This design was run with a modified .lib file in place of the original IHP SG13G2 PDK's. Gate delays, capacitances and power were changed (see the excerpt below), so these are not the results of the original IHP SG13G2. The PDK's .lef, .gds and wire RC files are unchanged.

==> src/rtl/inst_mem_loader.sv <==
// inst_mem_loader: write-side engine for the blocking instruction memory.
// Pops words from the upstream FIFO, writes them tagged valid at consecutive
// addresses, releases PCstart once enough code is preloaded and raises halt
// once the reader has caught up and the FIFO stays drained.
module inst_mem_loader #(
    parameter int          NUM_WORD = 16,
    parameter int          PRELOAD  = 4,
    parameter int          HALT_CYC = 8,
    parameter logic [31:0] NOOP     = 32'hFC00003F,
    localparam int         CW       = $clog2(NUM_WORD + 1)
) (
    input  logic          clk,
    input  logic          rst,
    input  logic          fifo_empty,
    input  logic [31:0]   fifo_data,
    output logic          fifo_rd_en,
    output logic [31:0]   WRaddr,
    output logic [32:0]   WRdata,
    output logic          EMPTY,
    input  logic          STOP,
    output logic          PCstart,
    output logic [CW-1:0] wr_count,
    output logic          full,
    output logic          halt
);

    localparam int IW = $clog2(PRELOAD + 1);
    localparam int HW = $clog2(HALT_CYC + 1);

    localparam logic [CW-1:0] LAST_M1   = CW'(NUM_WORD - 1);
    localparam logic [CW-1:0] PRE_M1    = CW'(PRELOAD - 1);
    localparam logic [IW-1:0] IDLE_LAST = IW'(PRELOAD - 1);
    localparam logic [HW-1:0] HALT_LAST = HW'(HALT_CYC - 1);

    typedef enum logic [2:0] {
        IDLE  = 3'd0,
        POP   = 3'd1,
        CAPT  = 3'd2,
        WRITE = 3'd3,
        FULL  = 3'd4
    } state_t;

    state_t          r_state;
    state_t          w_next;
    logic [31:0]     r_addr;
    logic [32:0]     r_data;
    logic            r_empty;
    logic [CW-1:0]   r_count;
    logic            r_full;
    logic            r_pcstart;
    logic            r_halt;
    logic [IW-1:0]   r_idle_cnt;
    logic [HW-1:0]   r_halt_cnt;

    logic            w_idle_cond;
    logic            w_halt_cond;
    logic            w_pre_hit;
    logic            w_short_hit;

    // State register
    always_ff @(posedge clk or posedge rst) begin
        if (rst) r_state <= IDLE;
        else     r_state <= w_next;
    end

    // Next-state decode; fifo_rd_en is a pure Moore output of POP
    always_comb begin
        w_next     = r_state;
        fifo_rd_en = 1'b0;
        case (r_state)
            IDLE:  if (!fifo_empty && !r_full) w_next = POP;
            POP: begin
                fifo_rd_en = 1'b1;
                w_next     = CAPT;
            end
            CAPT:  w_next = WRITE;
            WRITE: begin
                if (r_count == LAST_M1) w_next = FULL;
                else if (!fifo_empty)   w_next = POP;
                else                    w_next = IDLE;
            end
            FULL:  w_next = FULL;
            default: w_next = IDLE;
        endcase
    end

    // Write port: capture the popped word, hold it through WRITE, then commit
    always_ff @(posedge clk or posedge rst) begin
        if (rst) begin
            r_addr  <= 32'd0;
            r_data  <= {1'b0, NOOP};
            r_empty <= 1'b1;
            r_count <= '0;
            r_full  <= 1'b0;
        end else begin
            case (r_state)
                CAPT: begin
                    r_data  <= {1'b1, fifo_data};
                    r_empty <= 1'b0;
                end
                WRITE: begin
                    // valid tag drops with EMPTY so {1,1} never reaches memory
                    r_empty    <= 1'b1;
                    r_data[32] <= 1'b0;
                    r_count    <= r_count + 1'b1;
                    if (r_count == LAST_M1) r_full <= 1'b1;
                    else                    r_addr <= r_addr + 32'd1;
                end
                default: ;
            endcase
        end
    end

    assign w_idle_cond = (r_state == IDLE) && fifo_empty && (r_count != '0);
    assign w_short_hit = w_idle_cond && (r_idle_cnt == IDLE_LAST);
    assign w_pre_hit   = (r_state == WRITE) && (r_count == PRE_M1);

    // Short-program timer: consecutive idle/empty cycles with code loaded
    always_ff @(posedge clk or posedge rst) begin
        if (rst)                          r_idle_cnt <= '0;
        else if (!w_idle_cond)            r_idle_cnt <= '0;
        else if (r_idle_cnt != IDLE_LAST) r_idle_cnt <= r_idle_cnt + 1'b1;
    end

    // PCstart is sticky: set on preload threshold or short-program timeout
    always_ff @(posedge clk or posedge rst) begin
        if (rst)                           r_pcstart <= 1'b0;
        else if (w_pre_hit || w_short_hit) r_pcstart <= 1'b1;
    end

    assign w_halt_cond = STOP && fifo_empty && r_pcstart &&
                         ((r_state == IDLE) || (r_state == FULL));

    // Halt timer: any break in the drained condition restarts the count
    always_ff @(posedge clk or posedge rst) begin
        if (rst)                          r_halt_cnt <= '0;
        else if (!w_halt_cond)            r_halt_cnt <= '0;
        else if (r_halt_cnt != HALT_LAST) r_halt_cnt <= r_halt_cnt + 1'b1;
    end

    // Sticky halt flag, set on the HALT_CYC-th qualifying cycle
    always_ff @(posedge clk or posedge rst) begin
        if (rst)                                         r_halt <= 1'b0;
        else if (w_halt_cond && r_halt_cnt == HALT_LAST) r_halt <= 1'b1;
    end

    assign WRaddr   = r_addr;
    assign WRdata   = r_data;
    assign EMPTY    = r_empty;
    assign wr_count = r_count;
    assign full     = r_full;
    assign PCstart  = r_pcstart;
    assign halt     = r_halt;

endmodule

==> config.mk <==
export PLATFORM = ihp-sg13g2
export DESIGN_NAME = inst_mem_loader
export DESIGN_NICKNAME = d
export VERILOG_FILES = /design/src/rtl/inst_mem_loader.sv
export SDC_FILE = /design/constraint.sdc
export NUM_CORES = 1
export LEC_CHECK = 0
export BUFFER_PORTS_ARGS = -buffer_cell sg13g2_buf_2
export CORE_ASPECT_RATIO = 0.8
export CORE_UTILIZATION = 47
export DETAILED_ROUTE_END_ITERATION = 10
export LIB_FILES = /design/modified/sg13g2_stdcell_typ_1p20V_25C.lib
export PLACE_DENSITY = 0.76
export SLEW_MARGIN = 10
export SYNTH_ARGS = -nofsm -noshare
export SYNTH_HDL_FRONTEND = slang
export SYNTH_SLANG_ARGS = --single-unit
==> constraint.sdc <==
create_clock -name clk -period 1.8 [get_ports clk]
set_input_delay 0.09 -clock clk [delete_from_list [all_inputs] [get_ports clk]]
set_output_delay 0.09 -clock clk [all_outputs]
set_load 0.03 [all_outputs]
==> ihp-sg13g2_excerpts/config.mk <==
# Some lines of ihp-sg13g2/config.mk
# The design's config.mk overrides what is set with ?=.
export DONT_USE_CELLS += \
sg13g2_lgcp_1 \
sg13g2_sighold \
sg13g2_slgcp_1 \
sg13g2_dfrbp_2
export IO_PLACER_V ?= Metal2
export IO_PLACER_H ?= Metal3
export CORE_MARGIN ?= 17.5
export PLACE_DENSITY ?= 0.65
export MIN_ROUTING_LAYER    ?= Metal2
export MAX_ROUTING_LAYER    ?= Metal5
==> ihp-sg13g2_excerpts/tech.lef <==
# Some lines of ihp-sg13g2/lef/sg13g2_tech.lef
LAYER Metal1
  TYPE ROUTING ;
  DIRECTION HORIZONTAL ;
  PITCH 0.42 ;
  WIDTH 0.16 ;
END Metal1
LAYER Metal2
  TYPE ROUTING ;
  DIRECTION VERTICAL ;
  PITCH 0.48 ;
  WIDTH 0.20 ;
END Metal2
LAYER Metal3
  TYPE ROUTING ;
  DIRECTION HORIZONTAL ;
  PITCH 0.42 ;
  WIDTH 0.20 ;
END Metal3
LAYER Metal4
  TYPE ROUTING ;
  DIRECTION VERTICAL ;
  PITCH 0.48 ;
  WIDTH 0.20 ;
END Metal4
LAYER Metal5
  TYPE ROUTING ;
  DIRECTION HORIZONTAL ;
  PITCH 0.42 ;
  WIDTH 0.20 ;
END Metal5
# Some lines of ihp-sg13g2/lef/sg13g2_stdcell.lef
SITE CoreSite
  CLASS CORE ;
  SIZE 0.48 BY 3.78 ;
END CoreSite
==> ihp-sg13g2_excerpts/setRC.tcl <==
# Some lines of ihp-sg13g2/setRC.tcl
# kohm/um and pF/um, for estimates until the routed wires are extracted.
set_layer_rc -layer Metal2 -resistance 2.53519E-03 -capacitance 1.69121E-04
set_layer_rc -layer Metal3 -resistance 1.54329E-03 -capacitance 1.82832E-04
set_layer_rc -layer Metal4 -resistance 6.31424E-04 -capacitance 1.66454E-04
set_layer_rc -layer Metal5 -resistance 6.84051E-04 -capacitance 8.57431E-05
set_wire_rc -signal -resistance 2.07259E-03 -capacitance 1.73072E-04
set_wire_rc -clock -resistance 2.48603E-03 -capacitance 1.44812E-04
==> ihp-sg13g2_excerpts/modified/cells.lib <==
/* modified .lib: these are not the original PDK's values */
/* Excerpt of the modified library that the flow read. Cells: for some kinds of gate, the type with
   the most instances after synthesis (run 1). Some cells of the worst setup path after layout (run
   1) are included. Delay tables are given for some arcs of that path, cut to the rows and columns
   near its slews and loads. Of an arc's conditions, only those that set its delay on the path are
   kept. Further tables are examples, with their first few index points only. Everything else is
   left out. */
/* /design/modified/sg13g2_stdcell_typ_1p20V_25C.lib (modified) */
library (sg13g2_stdcell_typ_1p20V_25C) {
  delay_model : table_lookup;
  capacitive_load_unit (1,pf);
  leakage_power_unit : "1pW";
  time_unit : "1ns";
  voltage_unit : "1V";
  nom_voltage : 1.2;
  power_lut_template (POWER_7x7ds1) {
    variable_1 : input_transition_time;
    variable_2 : total_output_net_capacitance;
  }
  lu_table_template (TIMING_DELAY_7x7ds1) {
    variable_1 : input_net_transition;
    variable_2 : total_output_net_capacitance;
  }
  power_lut_template (passive_POWER_7x1ds1) {
    variable_1 : input_transition_time;
  }
  cell (sg13g2_a21oi_1) {
    area : 9.072;
    cell_leakage_power : 69.831;
    pin (Y) {
      direction : "output";
      function : "!((A1*A2)+B1)";
      timing () {
        related_pin : "A1";
        timing_sense : negative_unate;
        timing_type : combinational;
        cell_rise (TIMING_DELAY_7x7ds1) {
          index_1 ("0.0186, 0.0966, 0.174");
          index_2 ("0.001, 0.0234, 0.039");
          values ( \
            "0.0581686, 0.221592, 0.333233", \
            "0.0900833, 0.261841, 0.374008", \
            "0.107553, 0.29568, 0.409274" \
          );
        }
      }
    }
    pin (A1) {
      direction : "input";
      capacitance : 0.00289336;
    }
    pin (A2) {
      direction : "input";
      capacitance : 0.00292751;
    }
    pin (B1) {
      direction : "input";
      capacitance : 0.00276316;
    }
  }
  cell (sg13g2_and4_1) {
    area : 14.5152;
    cell_leakage_power : 82.0309;
    pin (X) {
      direction : "output";
      function : "(A*B*C*D)";
      timing () {
        related_pin : "A";
        timing_sense : positive_unate;
        timing_type : combinational;
        cell_rise (TIMING_DELAY_7x7ds1) {
          index_1 ("0.0186, 0.0966");
          index_2 ("0.001, 0.0234");
          values ( \
            "0.100129, 0.173052", \
            "0.126597, 0.200123" \
          );
        }
      }
    }
    pin (A) {
      direction : "input";
      capacitance : 0.00248826;
    }
    pin (B) {
      direction : "input";
      capacitance : 0.00262058;
    }
    pin (C) {
      direction : "input";
      capacitance : 0.00261575;
    }
    pin (D) {
      direction : "input";
      capacitance : 0.00262411;
    }
  }
  cell (sg13g2_buf_1) {
    area : 7.2576;
    cell_leakage_power : 44.1268;
    pin (X) {
      direction : "output";
      function : "A";
      timing () {
        related_pin : "A";
        timing_sense : positive_unate;
        timing_type : combinational;
        cell_rise (TIMING_DELAY_7x7ds1) {
          index_1 ("0.0186, 0.0966, 0.174");
          index_2 ("0.001, 0.0234");
          values ( \
            "0.0372757, 0.0864863", \
            "0.0622307, 0.111921", \
            "0.077841, 0.128084" \
          );
        }
      }
    }
    pin (A) {
      direction : "input";
      capacitance : 0.00258026;
    }
  }
  cell (sg13g2_dfrbpq_1) {
    area : 48.9888;
    cell_leakage_power : 311.415;
    pin (Q) {
      direction : "output";
      function : "IQ";
      timing () {
        related_pin : "CLK";
        timing_sense : non_unate;
        timing_type : rising_edge;
        cell_rise (TIMING_DELAY_7x7ds1) {
          index_1 ("0.0186, 0.0966");
          index_2 ("0.0234, 0.039");
          values ( \
            "0.214909, 0.256926", \
            "0.251911, 0.29404" \
          );
        }
      }
    }
    pin (CLK) {
      direction : "input";
      capacitance : 0.00274198;
      internal_power () {
        rise_power (passive_POWER_7x1ds1) {
          index_1 ("0.0186, 0.0966");
          values ( \
            "0.0121515, 0.0117266" \
          );
        }
      }
    }
    pin (D) {
      direction : "input";
      capacitance : 0.00140542;
    }
    pin (RESET_B) {
      direction : "input";
      capacitance : 0.00503579;
    }
    ff (IQ,IQN) {
      clear : "RESET_B'";
      clocked_on : "CLK";
      next_state : "D";
    }
  }
  cell (sg13g2_inv_1) {
    area : 5.4432;
    cell_leakage_power : 29.6115;
    pin (Y) {
      direction : "output";
      function : "!(A)";
      timing () {
        related_pin : "A";
        timing_sense : negative_unate;
        timing_type : combinational;
        cell_rise (TIMING_DELAY_7x7ds1) {
          index_1 ("0.0186, 0.0966");
          index_2 ("0.001, 0.0234");
          values ( \
            "0.0217986, 0.0899907", \
            "0.0422234, 0.135022" \
          );
        }
      }
    }
    pin (A) {
      direction : "input";
      capacitance : 0.00289612;
    }
  }
  cell (sg13g2_mux2_1) {
    area : 18.144;
    cell_leakage_power : 118.243;
    pin (X) {
      direction : "output";
      function : "(!S*A0)+(S*A1)";
      timing () {
        related_pin : "A0";
        timing_sense : positive_unate;
        timing_type : combinational;
        cell_rise (TIMING_DELAY_7x7ds1) {
          index_1 ("0.0186, 0.0966, 0.174");
          index_2 ("0.001, 0.0234, 0.039");
          values ( \
            "0.0886492, 0.167891, 0.2177", \
            "0.128499, 0.208114, 0.258031", \
            "0.155616, 0.236233, 0.286311" \
          );
        }
      }
      internal_power () {
        related_pin : "S";
        rise_power (POWER_7x7ds1) {
          index_1 ("0.0186, 0.0966");
          index_2 ("0.001, 0.0234, 0.039");
          values ( \
            "0.00853216, 0.00888993, 0.00891578", \
            "0.0084463, 0.00878593, 0.00884082" \
          );
        }
      }
    }
    pin (A0) {
      direction : "input";
      capacitance : 0.00278055;
    }
    pin (A1) {
      direction : "input";
      capacitance : 0.00288461;
    }
    pin (S) {
      direction : "input";
      capacitance : 0.00505031;
    }
  }
  cell (sg13g2_nand2_1) {
    area : 7.2576;
    cell_leakage_power : 39.8103;
    pin (Y) {
      direction : "output";
      function : "!(A*B)";
    }
    pin (A) {
      direction : "input";
      capacitance : 0.0031168;
    }
    pin (B) {
      direction : "input";
      capacitance : 0.00321637;
    }
  }
  cell (sg13g2_nand3_1) {
    area : 9.072;
    pin (Y) {
      direction : "output";
      function : "!(A*B*C)";
      timing () {
        related_pin : "B";
        timing_sense : negative_unate;
        timing_type : combinational;
        cell_fall (TIMING_DELAY_7x7ds1) {
          index_1 ("0.3294, 0.6408, 1.263");
          index_2 ("0.001, 0.0234");
          values ( \
            "0.149427, 0.385659", \
            "0.189447, 0.494611", \
            "0.247287, 0.657212" \
          );
        }
      }
    }
    pin (A) {
      direction : "input";
      capacitance : 0.00311015;
    }
    pin (B) {
      direction : "input";
      capacitance : 0.00325025;
    }
    pin (C) {
      direction : "input";
      capacitance : 0.0032175;
    }
  }
  cell (sg13g2_nand3b_1) {
    area : 12.7008;
    pin (Y) {
      direction : "output";
      function : "!(!A_N*B*C)";
      timing () {
        related_pin : "B";
        timing_sense : negative_unate;
        timing_type : combinational;
        cell_fall (TIMING_DELAY_7x7ds1) {
          index_1 ("0.0966, 0.174");
          index_2 ("0.001, 0.0234, 0.039, 0.0648");
          values ( \
            "0.101285, 0.282424, 0.399659, 0.592725", \
            "0.12252, 0.3213, 0.440696, 0.634471" \
          );
        }
      }
    }
    pin (A_N) {
      direction : "input";
      capacitance : 0.00240036;
    }
    pin (B) {
      direction : "input";
      capacitance : 0.00321094;
    }
    pin (C) {
      direction : "input";
      capacitance : 0.00322903;
    }
  }
  cell (sg13g2_nor2_1) {
    area : 7.2576;
    cell_leakage_power : 38.974;
    pin (Y) {
      direction : "output";
      function : "!(A+B)";
    }
    pin (A) {
      direction : "input";
      capacitance : 0.00316231;
    }
    pin (B) {
      direction : "input";
      capacitance : 0.00303582;
    }
  }
  cell (sg13g2_nor4_2) {
    area : 21.7728;
    pin (Y) {
      direction : "output";
      function : "!(A+B+C+D)";
      timing () {
        related_pin : "A";
        timing_sense : negative_unate;
        timing_type : combinational;
        cell_rise (TIMING_DELAY_7x7ds1) {
          index_1 ("0.174, 0.3294, 0.6408");
          index_2 ("0.001, 0.0468");
          values ( \
            "0.171712, 0.483452", \
            "0.197049, 0.521891", \
            "0.226504, 0.586489" \
          );
        }
      }
    }
    pin (A) {
      direction : "input";
      capacitance : 0.00598924;
    }
    pin (B) {
      direction : "input";
      capacitance : 0.00594585;
    }
    pin (C) {
      direction : "input";
      capacitance : 0.00589894;
    }
    pin (D) {
      direction : "input";
      capacitance : 0.00575533;
    }
  }
  cell (sg13g2_o21ai_1) {
    area : 9.072;
    cell_leakage_power : 75.984;
    pin (Y) {
      direction : "output";
      function : "!((A1+A2)*B1)";
      timing () {
        related_pin : "A1";
        timing_sense : negative_unate;
        timing_type : combinational;
        cell_rise (TIMING_DELAY_7x7ds1) {
          index_1 ("0.0186, 0.0966, 0.174");
          index_2 ("0.001, 0.0234");
          values ( \
            "0.0755309, 0.252699", \
            "0.107744, 0.289316", \
            "0.128689, 0.320654" \
          );
        }
      }
    }
    pin (A1) {
      direction : "input";
      capacitance : 0.00384357;
    }
    pin (A2) {
      direction : "input";
      capacitance : 0.00380828;
    }
    pin (B1) {
      direction : "input";
      capacitance : 0.00365898;
    }
  }
  cell (sg13g2_or2_1) {
    area : 9.072;
    cell_leakage_power : 56.2985;
    pin (X) {
      direction : "output";
      function : "(A+B)";
      timing () {
        related_pin : "A";
        timing_sense : positive_unate;
        timing_type : combinational;
        cell_rise (TIMING_DELAY_7x7ds1) {
          index_1 ("0.0186, 0.0966, 0.174");
          index_2 ("0.001, 0.0234");
          values ( \
            "0.0580577, 0.126011", \
            "0.0963363, 0.164829", \
            "0.121022, 0.19041" \
          );
        }
      }
    }
    pin (A) {
      direction : "input";
      capacitance : 0.00281437;
    }
    pin (B) {
      direction : "input";
      capacitance : 0.00261872;
    }
  }
  cell (sg13g2_xnor2_1) {
    area : 14.5152;
    cell_leakage_power : 77.9068;
    pin (Y) {
      direction : "output";
      function : "!(A^B)";
      timing () {
        related_pin : "B";
        timing_sense : positive_unate;
        timing_type : combinational;
        when : "A";
        cell_fall (TIMING_DELAY_7x7ds1) {
          index_1 ("0.174, 0.3294, 0.6408");
          index_2 ("0.001, 0.0234");
          values ( \
            "0.0973034, 0.171263", \
            "0.120553, 0.196571", \
            "0.152038, 0.231183" \
          );
        }
      }
      internal_power () {
        related_pin : "B";
        rise_power (POWER_7x7ds1) {
          index_1 ("0.0186, 0.0966, 0.174");
          index_2 ("0.001, 0.0234");
          values ( \
            "0.00715919, 0.00712944", \
            "0.00685572, 0.00699761", \
            "0.00686075, 0.00701015" \
          );
        }
      }
    }
    pin (A) {
      direction : "input";
      capacitance : 0.00607153;
    }
    pin (B) {
      direction : "input";
      capacitance : 0.00549537;
    }
  }
}
Results with the modified .lib:
The excerpt's cells in the synthesized netlist (run 1)
Cells by type: dfrbpq_1 (count 84, area 4115.1 µm²); xnor2_1 (count 24, area 348.4 µm²); nor2_1 (count 24, area 174.2 µm²); inv_1 (count 24, area 130.6 µm²); mux2_1 (count 20, area 362.9 µm²); a21oi_1 (count 17, area 154.2 µm²); nand2_1 (count 16, area 116.1 µm²); nand3_1 (count 12, area 108.9 µm²); buf_1 (count 7, area 50.8 µm²); and4_1 (count 6, area 87.1 µm²); o21ai_1 (count 5, area 45.4 µm²); or2_1 (count 4, area 36.3 µm²); nand3b_1 (count 3, area 38.1 µm²); nor4_2 (count 1, area 21.8 µm²); other types (9) (count 49, area 558.8 µm²); total (count 296, area 6348.6 µm²).

Cell delays on the worst setup path of the routed design (run 1)
Loads are pin plus wire capacitance. Wire resistance can move a delay away from a plain table lookup.

Path kind: register to register. Clock arrival at the launching flip-flop: 0.2506 ns.

Arc by arc: dfrbpq_1 (timing arc CLK -> Q, transitions rise -> rise, wire delay to the input 0.0000 ns, input transition 0.0236 ns, fanout 6, output load 0.0240 pF, cell delay 0.2189 ns); nand3b_1 (timing arc B -> Y, transitions rise -> fall, wire delay to the input 0.0002 ns, input transition 0.1003 ns, fanout 6, output load 0.0274 pF, cell delay 0.3142 ns); nor4_2 (timing arc A -> Y, transitions fall -> rise, wire delay to the input 0.0005 ns, input transition 0.3058 ns, fanout 8, output load 0.0410 pF, cell delay 0.4747 ns); nand3_1 (timing arc B -> Y, transitions rise -> fall, wire delay to the input 0.0002 ns, input transition 0.4599 ns, fanout 1, output load 0.0095 pF, cell delay 0.2667 ns); xnor2_1 (timing arc B -> Y, transitions fall -> fall, wire delay to the input 0.0001 ns, input transition 0.1899 ns, fanout 1, output load 0.0066 pF, cell delay 0.1183 ns).

Arrival: 1.6442 ns. Required time: 1.9292 ns. Slack: 0.2849 ns.

Results with the modified .lib:
==> results.cfg, run 1 <==
[outcome]
status = complete, but fails checks
violations = max-fanout violations

[clock_network]
max_buffers_root_to_sink = 2
path_clk_slew_ns = 0.02
clock_tree_from_tritoncts = done
root_buffer = buf_4
clk-insertion-delay-late_ns = 0.25
cts-buffers-inserted = 17
clock_sink_count = 84
number_of_gates_resized_after_cts = 0
number_of_h_tree_levels = 4

[drt]
via_total_after_detailed_routing = 2552
drc = 0
detail_route.wl_per_cell_um = 25.28
postRouteWirelength_um = 11730
antenna_left = 0
detail_route.iter0.violations = 124
vias_per_cell = 5.500
drtPass1Iterations = 4

[flow_run]
max_cap_violations = 0

[logic_synthesis]
synthesis.instances = 296
synth_xor_xnor_area_share_pct = 8.460
dominant_combinational_cell_family_by_area_after_synthesis = simple AND/OR/NAND/NOR gates
syn-cell-area_um2 = 6349
synth_largest_area_cell = dfrbpq_1
synthesis.yosys.warnings = 1
synth_seq_area_share_pct = 64.82
synth-compound-area-share_pct = 3.744
syn_area_per_cell_um2 = 21.45
yosys-top-cells-area = dfrbpq_1 (65%), mux2_1 (5.7%), xnor2_1 (5.5%)
synth.mux.area_fraction_pct = 5.716
synth_nets = 332
ys_seq_elements = 84
synth-main-ff-cell = dfrbpq_1
synth_cell_types = 23
yosys.area_share.simple_pct = 14.40
post-synth-top-area-fraction_pct = 64.82

[worst_setup_path]
crit_path_start_kind = flip-flop
crit_path_kind = flip-flop to flip-flop
rrSetupSlack_ns = 0.28
worst-endpoint-required_ns = 1.93
critical_path_peak_fanout = 8
cp.arrival_ns = 1.64
launching_element_of_the_worst_setup_path = r_state[1]
r2r_start = r_state[1]
reg2reg_depth = 4
cp-endpoint = WRaddr[15]
kind_of_end_point_of_the_critical_path = flip-flop
r2r_end = WRaddr[15]

[global_route]
global_route.overflow_total = 0
number_of_global_route_vias_before_repair = 2705
grt_start_max_net_pins = 17
global_route_wire_length_before_repair_um = 18350
global_route.usage.total_pct = 7.110
grt_antenna_before_repair = 0

[floorplan]
fp-row-count = 27
tap_cell_instance_count = 0
total_die_area_um2 = 22920
top_level_ports = 111
die_h_um = 139.0
initial_core_util_pct = 48.00
coreArea_um2 = 13230
chip_width_um = 164.9

[placement]
dp.final_hpwl_um = 9212
gp_congestion = 0.4937
port_buffers = 110

[finish]
antenna_cells_inserted = 0
share_of_post_route_cells_with_drive_strength_above_1_pct = 28.45
layout.cells.most_common = buf_2
area.growth.synth_to_final_pct = 28.52
design.final.nets = 490
most-common-layout-cells = buf_2 (111), dfrbpq_1 (84), inv_1 (35), nor2_1 (24), xnor2_1 (24)

[timing]
number_of_pins_exceeding_their_max_slew_limit_in_the_final_report = 0
final.period_utilization_pct = 84.17
final-hold-violation-count = 0
setup_viol = 0
fanout_violations = 1
finalWorstPathRequiredPeriod_ns = 1.515
max-slew-margin-rel_pct = 81.55
hold-worst-slack_ns = 0.01879
setup_tns_ns = 0
grt_setup_unrepaired = no
fmaxAchievable_mhz = 660.0
timing.clock.skew_ns = 0.006172
worst_slew_pin_slew_ns = 0.4625

[pwr]
p_leak_nw = 153.2
irDropWorstVdd_uv = 8881
p_per_area_nw_per_um2 = 812.0

[hold_path]
worst_hold_path_type = input pin to flip-flop
==> sequential cells by signal (all words and copies together) (netlist names) <==
| name | count |
|---|---|
| EMPTY | 1 |
| PCstart | 1 |
| halt | 1 |
| wr_count | 5 |
| r_idle_cnt | 3 |
| r_state | 3 |
| WRaddr | 32 |
| r_halt_cnt | 4 |
| full | 1 |
| WRdata | 33 |
==> Yosys cell counts (all sizes together) (6+ instances only) <==
| master | count |
|---|---|
| a21oi | 17 |
| inv | 24 |
| xor2 | 13 |
| nand2 | 16 |
| xnor2 | 24 |
| nor3 | 11 |
| buf | 7 |
| mux2 | 20 |
| and4 | 6 |
| nor2 | 24 |
| dfrbpq | 84 |
| nand4 | 9 |
| nand3 | 12 |
==> report_power, final <==
group	internal [W]	switching, W
logic	0.000684	0.000988
registers	0.00358	0.000226
clock network	0.000651	0.000492
==> layout make-up <==
cell class | count | area, um^2
repair buffers | 146 | 1403
inverters | 24 | 132.5
clock inverters | 12 | 65.32
flip-flops and latches | 84 | 4115
multi-input cells | 181 | 2052
fillers | 647 | 5068
clock buffers | 17 | 391.9
==> kinds of logic (layout without fill, tap and decap cells) <==
family                    Yosys count  after routing
buffers and inverters              31            199
AOI/OAI and AO/OA                  25             25
and+or+nand+nor                    99             99
muxes                              20             20
xor gates and xnor gates           37             37
DFF                                84             84
==> worst min-delay path by stage <==
stage,startpoint,end,slack (ns),cells past startpoint
3_3_place_gp,fifo_data[27],WRdata[27],0.22,2
4_1_cts,fifo_data[20],WRdata[20],0.007,2
6_report,fifo_data[20],WRdata[20],0.02,2
2_1_floorplan,fifo_data[0],WRdata[0],0.17,1
3_5_place_dp,fifo_data[26],WRdata[26],0.22,2
5_1_grt,fifo_data[22],WRdata[22],0.001,2
==> layer usage <==
layer / routed length (um) / global-route usage [%] / vias up
Metal5: 0 / 0 / -
Metal4: 201 / 0.2541 / 0
Metal3: 4435 / 9.726 / 32
Metal2: 7093 / 19.45 / 1128
Metal1: - / - / 1392
==> critical path, cell delays in order (launching register included) <==
cell and delay, ns:
dfrbpq_1 0.22, nand3b_1 0.31, nor4_2 0.47, nand3_1 0.27, xnor2_1 0.12
==> per-stage QoR <==
| stage | cells | setup slack [ns] | total power, W | util, % | instance area, um^2 |
|---|---|---|---|---|---|
| 2_1_floorplan | 296 | 0.4493 | 0.004860 | - | 6350 |
| 3_3_place_gp | 422 | 0.3293 | 0.005448 | 56.63 | 7490 |
| 5_1_grt | 464 | 0.1311 | 0.006907 | 61.69 | 8159 |
| 3_5_place_dp | 422 | 0.2855 | 0.005494 | 56.63 | 7490 |
| 4_1_cts | 463 | 0.2824 | 0.006666 | 61.56 | 8143 |
| 6_report | 464 | 0.2849 | 0.006625 | 61.69 | 8159 |
==> what timing repair did <==
action                    4_1_cts  5_1_grt
hold endpoints to repair       12        1
setup buffers                   0        0
hold buffers                   12        1
Note: power is estimated with default switching activity, not from simulation.
==> run 2: changes to the inputs <==
- CORE_UTILIZATION: 47 -> 52
- PLACE_DENSITY: 0.76 -> 0.8
- clock period: 1.8 -> 1.6 ns (I/O delays scaled with it)
Results with the modified .lib:
==> run 2 against run 1 <==
The run still ends with max-fanout violations unresolved. Clock-buffer cell count unchanged. Maximum frequency increased by 7.9%. Die area is 7.4% lower. First-iteration DRC count up 76%. Total power increased by 13%. Design area up 3.1%. Via count rose by 5.4%. Routed wire length rose by 4.7%. Final cell count is 4.1% higher. Clock power rose by 13%. Sequential power is 13% higher. Flip-flop and latch count stayed put.
==> results.cfg, run 2 (synthesis results as in run 1) <==
[worst_setup_path]
crit_path_start_kind = flip-flop
cpLargestDelayFamily = simple AND/OR/NAND/NOR gates
r2r_end = WRaddr[28]
critical-path-max-stage-delay_ns = 0.35
cp.buffers_inverters = 0
critical_path_peak_fanout = 8
critical_path_cell_count = 4
r2r_start = r_state[1]
kind_of_end_point_of_the_critical_path = flip-flop
cp.arrival_ns = 1.54
critical_path.slowest_cell = nand2b_1
crit_path_kind = flip-flop to flip-flop
worst-endpoint-required_ns = 1.73
reg2reg_depth = 4
critical_path.cell_chain = nand3b_1, nand2b_1, nor4_1, xor2_1
rrSetupSlack_ns = 0.20

[outcome]
violations = max-fanout violations
status = complete, but fails checks

[global_route]
grt_antenna_before_repair = 0
global_route.overflow_total = 0
global_route.usage.total_pct = 7.873
global_route_wire_length_before_repair_um = 18680
grt_start_max_net_pins = 17
number_of_global_route_vias_before_repair = 2748

[clock_network]
number_of_gates_resized_after_cts = 0
path_clk_slew_ns = 0.02
clk-insertion-delay-late_ns = 0.26
clock_sink_count = 84
cts-buffers-inserted = 17
clock_tree_from_tritoncts = done
max_buffers_root_to_sink = 2
root_buffer = buf_4
number_of_h_tree_levels = 4

[timing]
number_of_pins_exceeding_their_max_slew_limit_in_the_final_report = 0
setup_tns_ns = 0
timing.clock.skew_ns = 0.006624
max-slew-margin-rel_pct = 87.64
grt_setup_unrepaired = no
fanout_violations = 1
worst_slew_pin_slew_ns = 0.3099
final.period_utilization_pct = 87.74
setup_viol = 0
final-hold-violation-count = 0
setup_ws_ns = 0.1962
finalWorstPathRequiredPeriod_ns = 1.404
fmaxAchievable_mhz = 712.4

[floorplan]
top_level_ports = 111
die_h_um = 133.8
initial_core_util_pct = 54.67
tap_cell_instance_count = 0
total_die_area_um2 = 21220
fp-row-count = 25
chip_width_um = 158.5
coreArea_um2 = 11610

[drt]
drc = 0
drtPass1Iterations = 4
via_total_after_detailed_routing = 2691
postRouteWirelength_um = 12280
detail_route.wl_per_cell_um = 25.43
antenna_left = 0
vias_per_cell = 5.571
detail_route.iter0.violations = 218

[finish]
area.growth.synth_to_final_pct = 32.50
register_area_um2 = 4115
design.final.nets = 509
antenna_cells_inserted = 0
multi_input_comb_area_um2 = 2052
finalCoreUtilization_pct = 72.44
layout.cells.most_common = buf_2
share_of_post_route_cells_with_drive_strength_above_1_pct = 27.12
filler_instances = 493
largest_register_ff_count = 33
most-common-layout-cells = buf_2 (112), dfrbpq_1 (84), inv_1 (35), dlygate4sd3_1 (28), buf_1 (25)

[placement]
dp.final_hpwl_um = 9464
gp_congestion = 0.5128
dp_worst_setup_slack_ns = 0.1652
port_buffers = 110

[pwr]
p_leak_nw = 111.5
irDropWorstVdd_uv = 17260
p_per_area_nw_per_um2 = 887.4

[hold_path]
worst_hold_path_type = input pin to flip-flop
min_delay_path_depth = 2
hold_sp = fifo_data[18]
worstHoldEndpoint = WRdata[18]

[flow_run]
max_cap_violations = 0
## run 2: cell count changes in the layout (fill, tap and decap cells not counted)
cell	previous run	this run
buf_2	111	112
buf_8	17	16
buf_1	20	25
dlygate4sd3_1	13	28
buf_4	2	1
## run 2: timing repair
action                                  4_1_cts  5_1_grt
hold buffers                                 13       15
hold endpoints to repair                     13       15
endpoints found under the setup margin        0        2
setup buffers                                 0        1
## run 2: layout make-up
cell class,count,area share [%]
flip-flops and latches,84,48.92
multi-input cells,181,24.40
repair buffers,165,19.67
clock buffers,17,4.659
inverters,24,1.575
clock inverters,12,0.7765
## run 2: through the flow
step	hold WS (ns)	std cells	area [um^2]	total power, W
after floorplan	0.1607	296	6350	0.005467
after global placement	0.2063	425	7488	0.006084
after detailed placement	0.2116	425	7488	0.006165
after CTS	0.001112	467	8158	0.007477
after global routing	0.001147	483	8412	0.007779
final	0.01613	483	8412	0.007464
## run 2: worst max path at each step
stage	start	end	slack [ns]
floorplan	WRaddr[2]	WRaddr[17]	0.25
global placement	WRaddr[7]	WRaddr[31]	0.25
detailed placement	WRaddr[7]	WRaddr[28]	0.17
CTS	WRaddr[7]	WRaddr[28]	0.15
global route	wr_count[3]	WRaddr[28]	0.09
finish	r_state[1]	WRaddr[28]	0.20
## run 2: power breakdown
| part | switching, W | internal, W | total (W) |
|---|---|---|---|
| Sequential | 0.000274 | 0.00403 | 0.00431 |
| Clock | 0.000558 | 0.000732 | 0.00129 |
| Combinational | 0.00111 | 0.000758 | 0.00187 |
| Total | 0.00194 | 0.00552 | 0.00746 |
## run 2: layer usage
metal   vias up  track usage, %  wire [um]
Metal2     1235           22.17       7509
Metal1     1423               -          -
Metal4        0               0        123
Metal3       33           10.92       4650
Metal5        -               0          0
==> run 3: changes to the inputs <==
--- a/config.mk
+++ b/config.mk
@@ -9,4 +9,5 @@
 export CORE_ASPECT_RATIO = 0.8
 export CORE_UTILIZATION = 52
+export CTS_CLUSTER_DIAMETER = 40
 export DETAILED_ROUTE_END_ITERATION = 10
 export LIB_FILES = /design/modified/sg13g2_stdcell_typ_1p20V_25C.lib
==> constraint.sdc (replaced) <==
create_clock -name clk -period 1.6 [get_ports clk]
set_input_delay 0.32 -clock clk [delete_from_list [all_inputs] [get_ports clk]]
set_output_delay 0.32 -clock clk [all_outputs]
set_load 0.03 [all_outputs]
Results with the modified .lib:
==> run 3 against run 2 <==
The run still ends with max-fanout violations unresolved. Combinational power shrank 4%. Global-route usage shrank 0.37 points. Critical path depth grew 1. Utilization shrank 3.7 points. Routed wire length shrank 5.3%. Die area is the same. Total power shrank 1.2%. First-iteration DRC count shrank 39%. Clock skew shrank 0.0017 ns. Non-clock buffer count shrank 24. Via count shrank 5.5%. Worst hold slack gained 0.18 ns.
==> results.cfg, run 3 (synthesis results as in run 1) <==
[finish]
area.growth.synth_to_final_pct = 25.72
most-common-layout-cells = buf_2 (111), dfrbpq_1 (84), inv_1 (35), buf_1 (30)
antenna_cells_inserted = 0
filler_instances = 534
layout.cells.most_common = buf_2
design.final.nets = 485
share_of_post_route_cells_with_drive_strength_above_1_pct = 28.32
design_area_um2 = 7982
finalCoreUtilization_pct = 68.73
largest_register_ff_count = 33

[pwr]
irDropWorstVdd_uv = 13370
p_per_area_nw_per_um2 = 924.1
p_leak_nw = 117.4
report.power.total_w = 0.007376

[clock_network]
max_buffers_root_to_sink = 2
clock_tree_from_tritoncts = done
clk-insertion-delay-late_ns = 0.26
number_of_h_tree_levels = 4
clock_sink_count = 84
cts-buffers-inserted = 17
path_clk_slew_ns = 0.03
root_buffer = buf_4

[floorplan]
tap_cell_instance_count = 0
fp-row-count = 25
chip_width_um = 158.5
coreArea_um2 = 11610
initial_core_util_pct = 54.67
die_h_um = 133.8
top_level_ports = 111
total_die_area_um2 = 21220

[outcome]
violations = max-fanout violations
status = complete, but fails checks

[timing]
final.period_utilization_pct = 86.07
final-hold-violation-count = 0
fmaxAchievable_mhz = 726.2
hold-worst-slack_ns = 0.1918
setup_tns_ns = 0
timing.clock.skew_ns = 0.004891
setup_viol = 0
max-slew-margin-rel_pct = 87.50
grt_setup_unrepaired = no
finalWorstPathRequiredPeriod_ns = 1.377
fanout_violations = 1
number_of_pins_exceeding_their_max_slew_limit_in_the_final_report = 0
worst_slew_pin_slew_ns = 0.3134

[drt]
metal4_wirelength_um = 154
detail_route.wl_per_cell_um = 25.33
postRouteWirelength_um = 11630
detail_route.iter0.violations = 133
wl_metal2_um = 6910
vias_per_cell = 5.538
drc = 0
antenna_left = 0
via_total_after_detailed_routing = 2542
route.metal3.wl_um = 4561
drtPass1Iterations = 4

[placement]
dp.final_hpwl_um = 9369
gp_congestion = 0.5123
port_buffers = 110
dpl_cell_area_um2 = 7508

[worst_setup_path]
critical_path_peak_fanout = 8
critical_path.cell_chain = nor2b_1, nand4_1, nand2b_1, nor4_1, xor2_1
crit_path_kind = flip-flop to flip-flop
worst-endpoint-required_ns = 1.73
cp.arrival_ns = 1.50
kind_of_end_point_of_the_critical_path = flip-flop
critical-path-max-stage-delay_ns = 0.30
critical_path.slowest_cell = nand2b_1
crit_path_start_kind = flip-flop

[flow_run]
max_cap_violations = 0

[global_route]
global_route.overflow_total = 0
grt_start_max_net_pins = 17
grt_antenna_before_repair = 0
number_of_global_route_vias_before_repair = 2679
global_route.usage.total_pct = 7.505
global_route_wire_length_before_repair_um = 17830

[hold_path]
worst_hold_path_type = input pin to flip-flop
run 3: cell count changes in the layout (fill, tap and decap cells not counted):
cell | previous run | this run
dlygate4sd3_1 | 28 | 0
buf_1 | 25 | 30
buf_2 | 112 | 111
run 3: where the power goes:
part	switching [W]	total, W	internal, W
sequential	0.000261	0.00429	0.00403
clock	0.000548	0.00128	0.000732
combinational	0.00108	0.00180	0.000724
run 3: per-layer routing:
| layer | vias up | global-route usage [%] | share of wire [%] |
|---|---|---|---|
| Metal1 | 1381 | - | - |
| Metal2 | 1141 | 20.79 | 59 |
| Metal3 | 20 | 10.55 | 39 |
| Metal4 | 0 | 0.1535 | 1.3 |
| Metal5 | - | 0 | 0 |
run 3: cell type report:
cell class | instances | area, um^2 | share of cell area (%)
inverter | 24 | 132.5 | 1.659
multi-input combinational | 181 | 2052 | 25.71
sequential | 84 | 4115 | 51.56
timing repair buffer | 141 | 1225 | 15.34
clock buffer | 17 | 391.9 | 4.910
clock inverter | 12 | 65.32 | 0.8184
run 3: worst paths after layout:
kind | startpoint | cells after the start | slack, ns | end
max in group asynchronous | rst | 4 | 0.91 | WRdata[27]
min in group asynchronous | rst | 3 | 0.42 | r_halt_cnt[1]
setup reg to reg | wr_count[3] | 5 | 0.22 | WRaddr[28]
setup / recovery | wr_count[3] | 5 | 0.22 | WRaddr[28]
hold reg to reg | WRaddr[31] | 1 | 0.26 | WRaddr[31]
hold / removal | fifo_data[0] | 2 | 0.19 | WRdata[0]
run 3: repair_timing:
item	in CTS	in global routing
setup buffers	0	2
resized for setup	0	0
hold buffers	0	0
setup endpoints to repair	0	1
run 3: through the flow:
| stage | worst slack [ns] | cells |
|---|---|---|
| after global routing | 0.06364 | 459 |
| after CTS | 0.1560 | 457 |
| after global placement | 0.2379 | 428 |
| after floorplan | 0.2493 | 296 |
| final | 0.2230 | 459 |
| after detailed placement | 0.1572 | 428 |
run 3: critical path, delay by kind of cell, from the launching register on:
family	cells	cell delay (ns)
and+or+nand+nor	4	0.93
xor gates and xnor gates	1	0.09
DFF	1	0.22
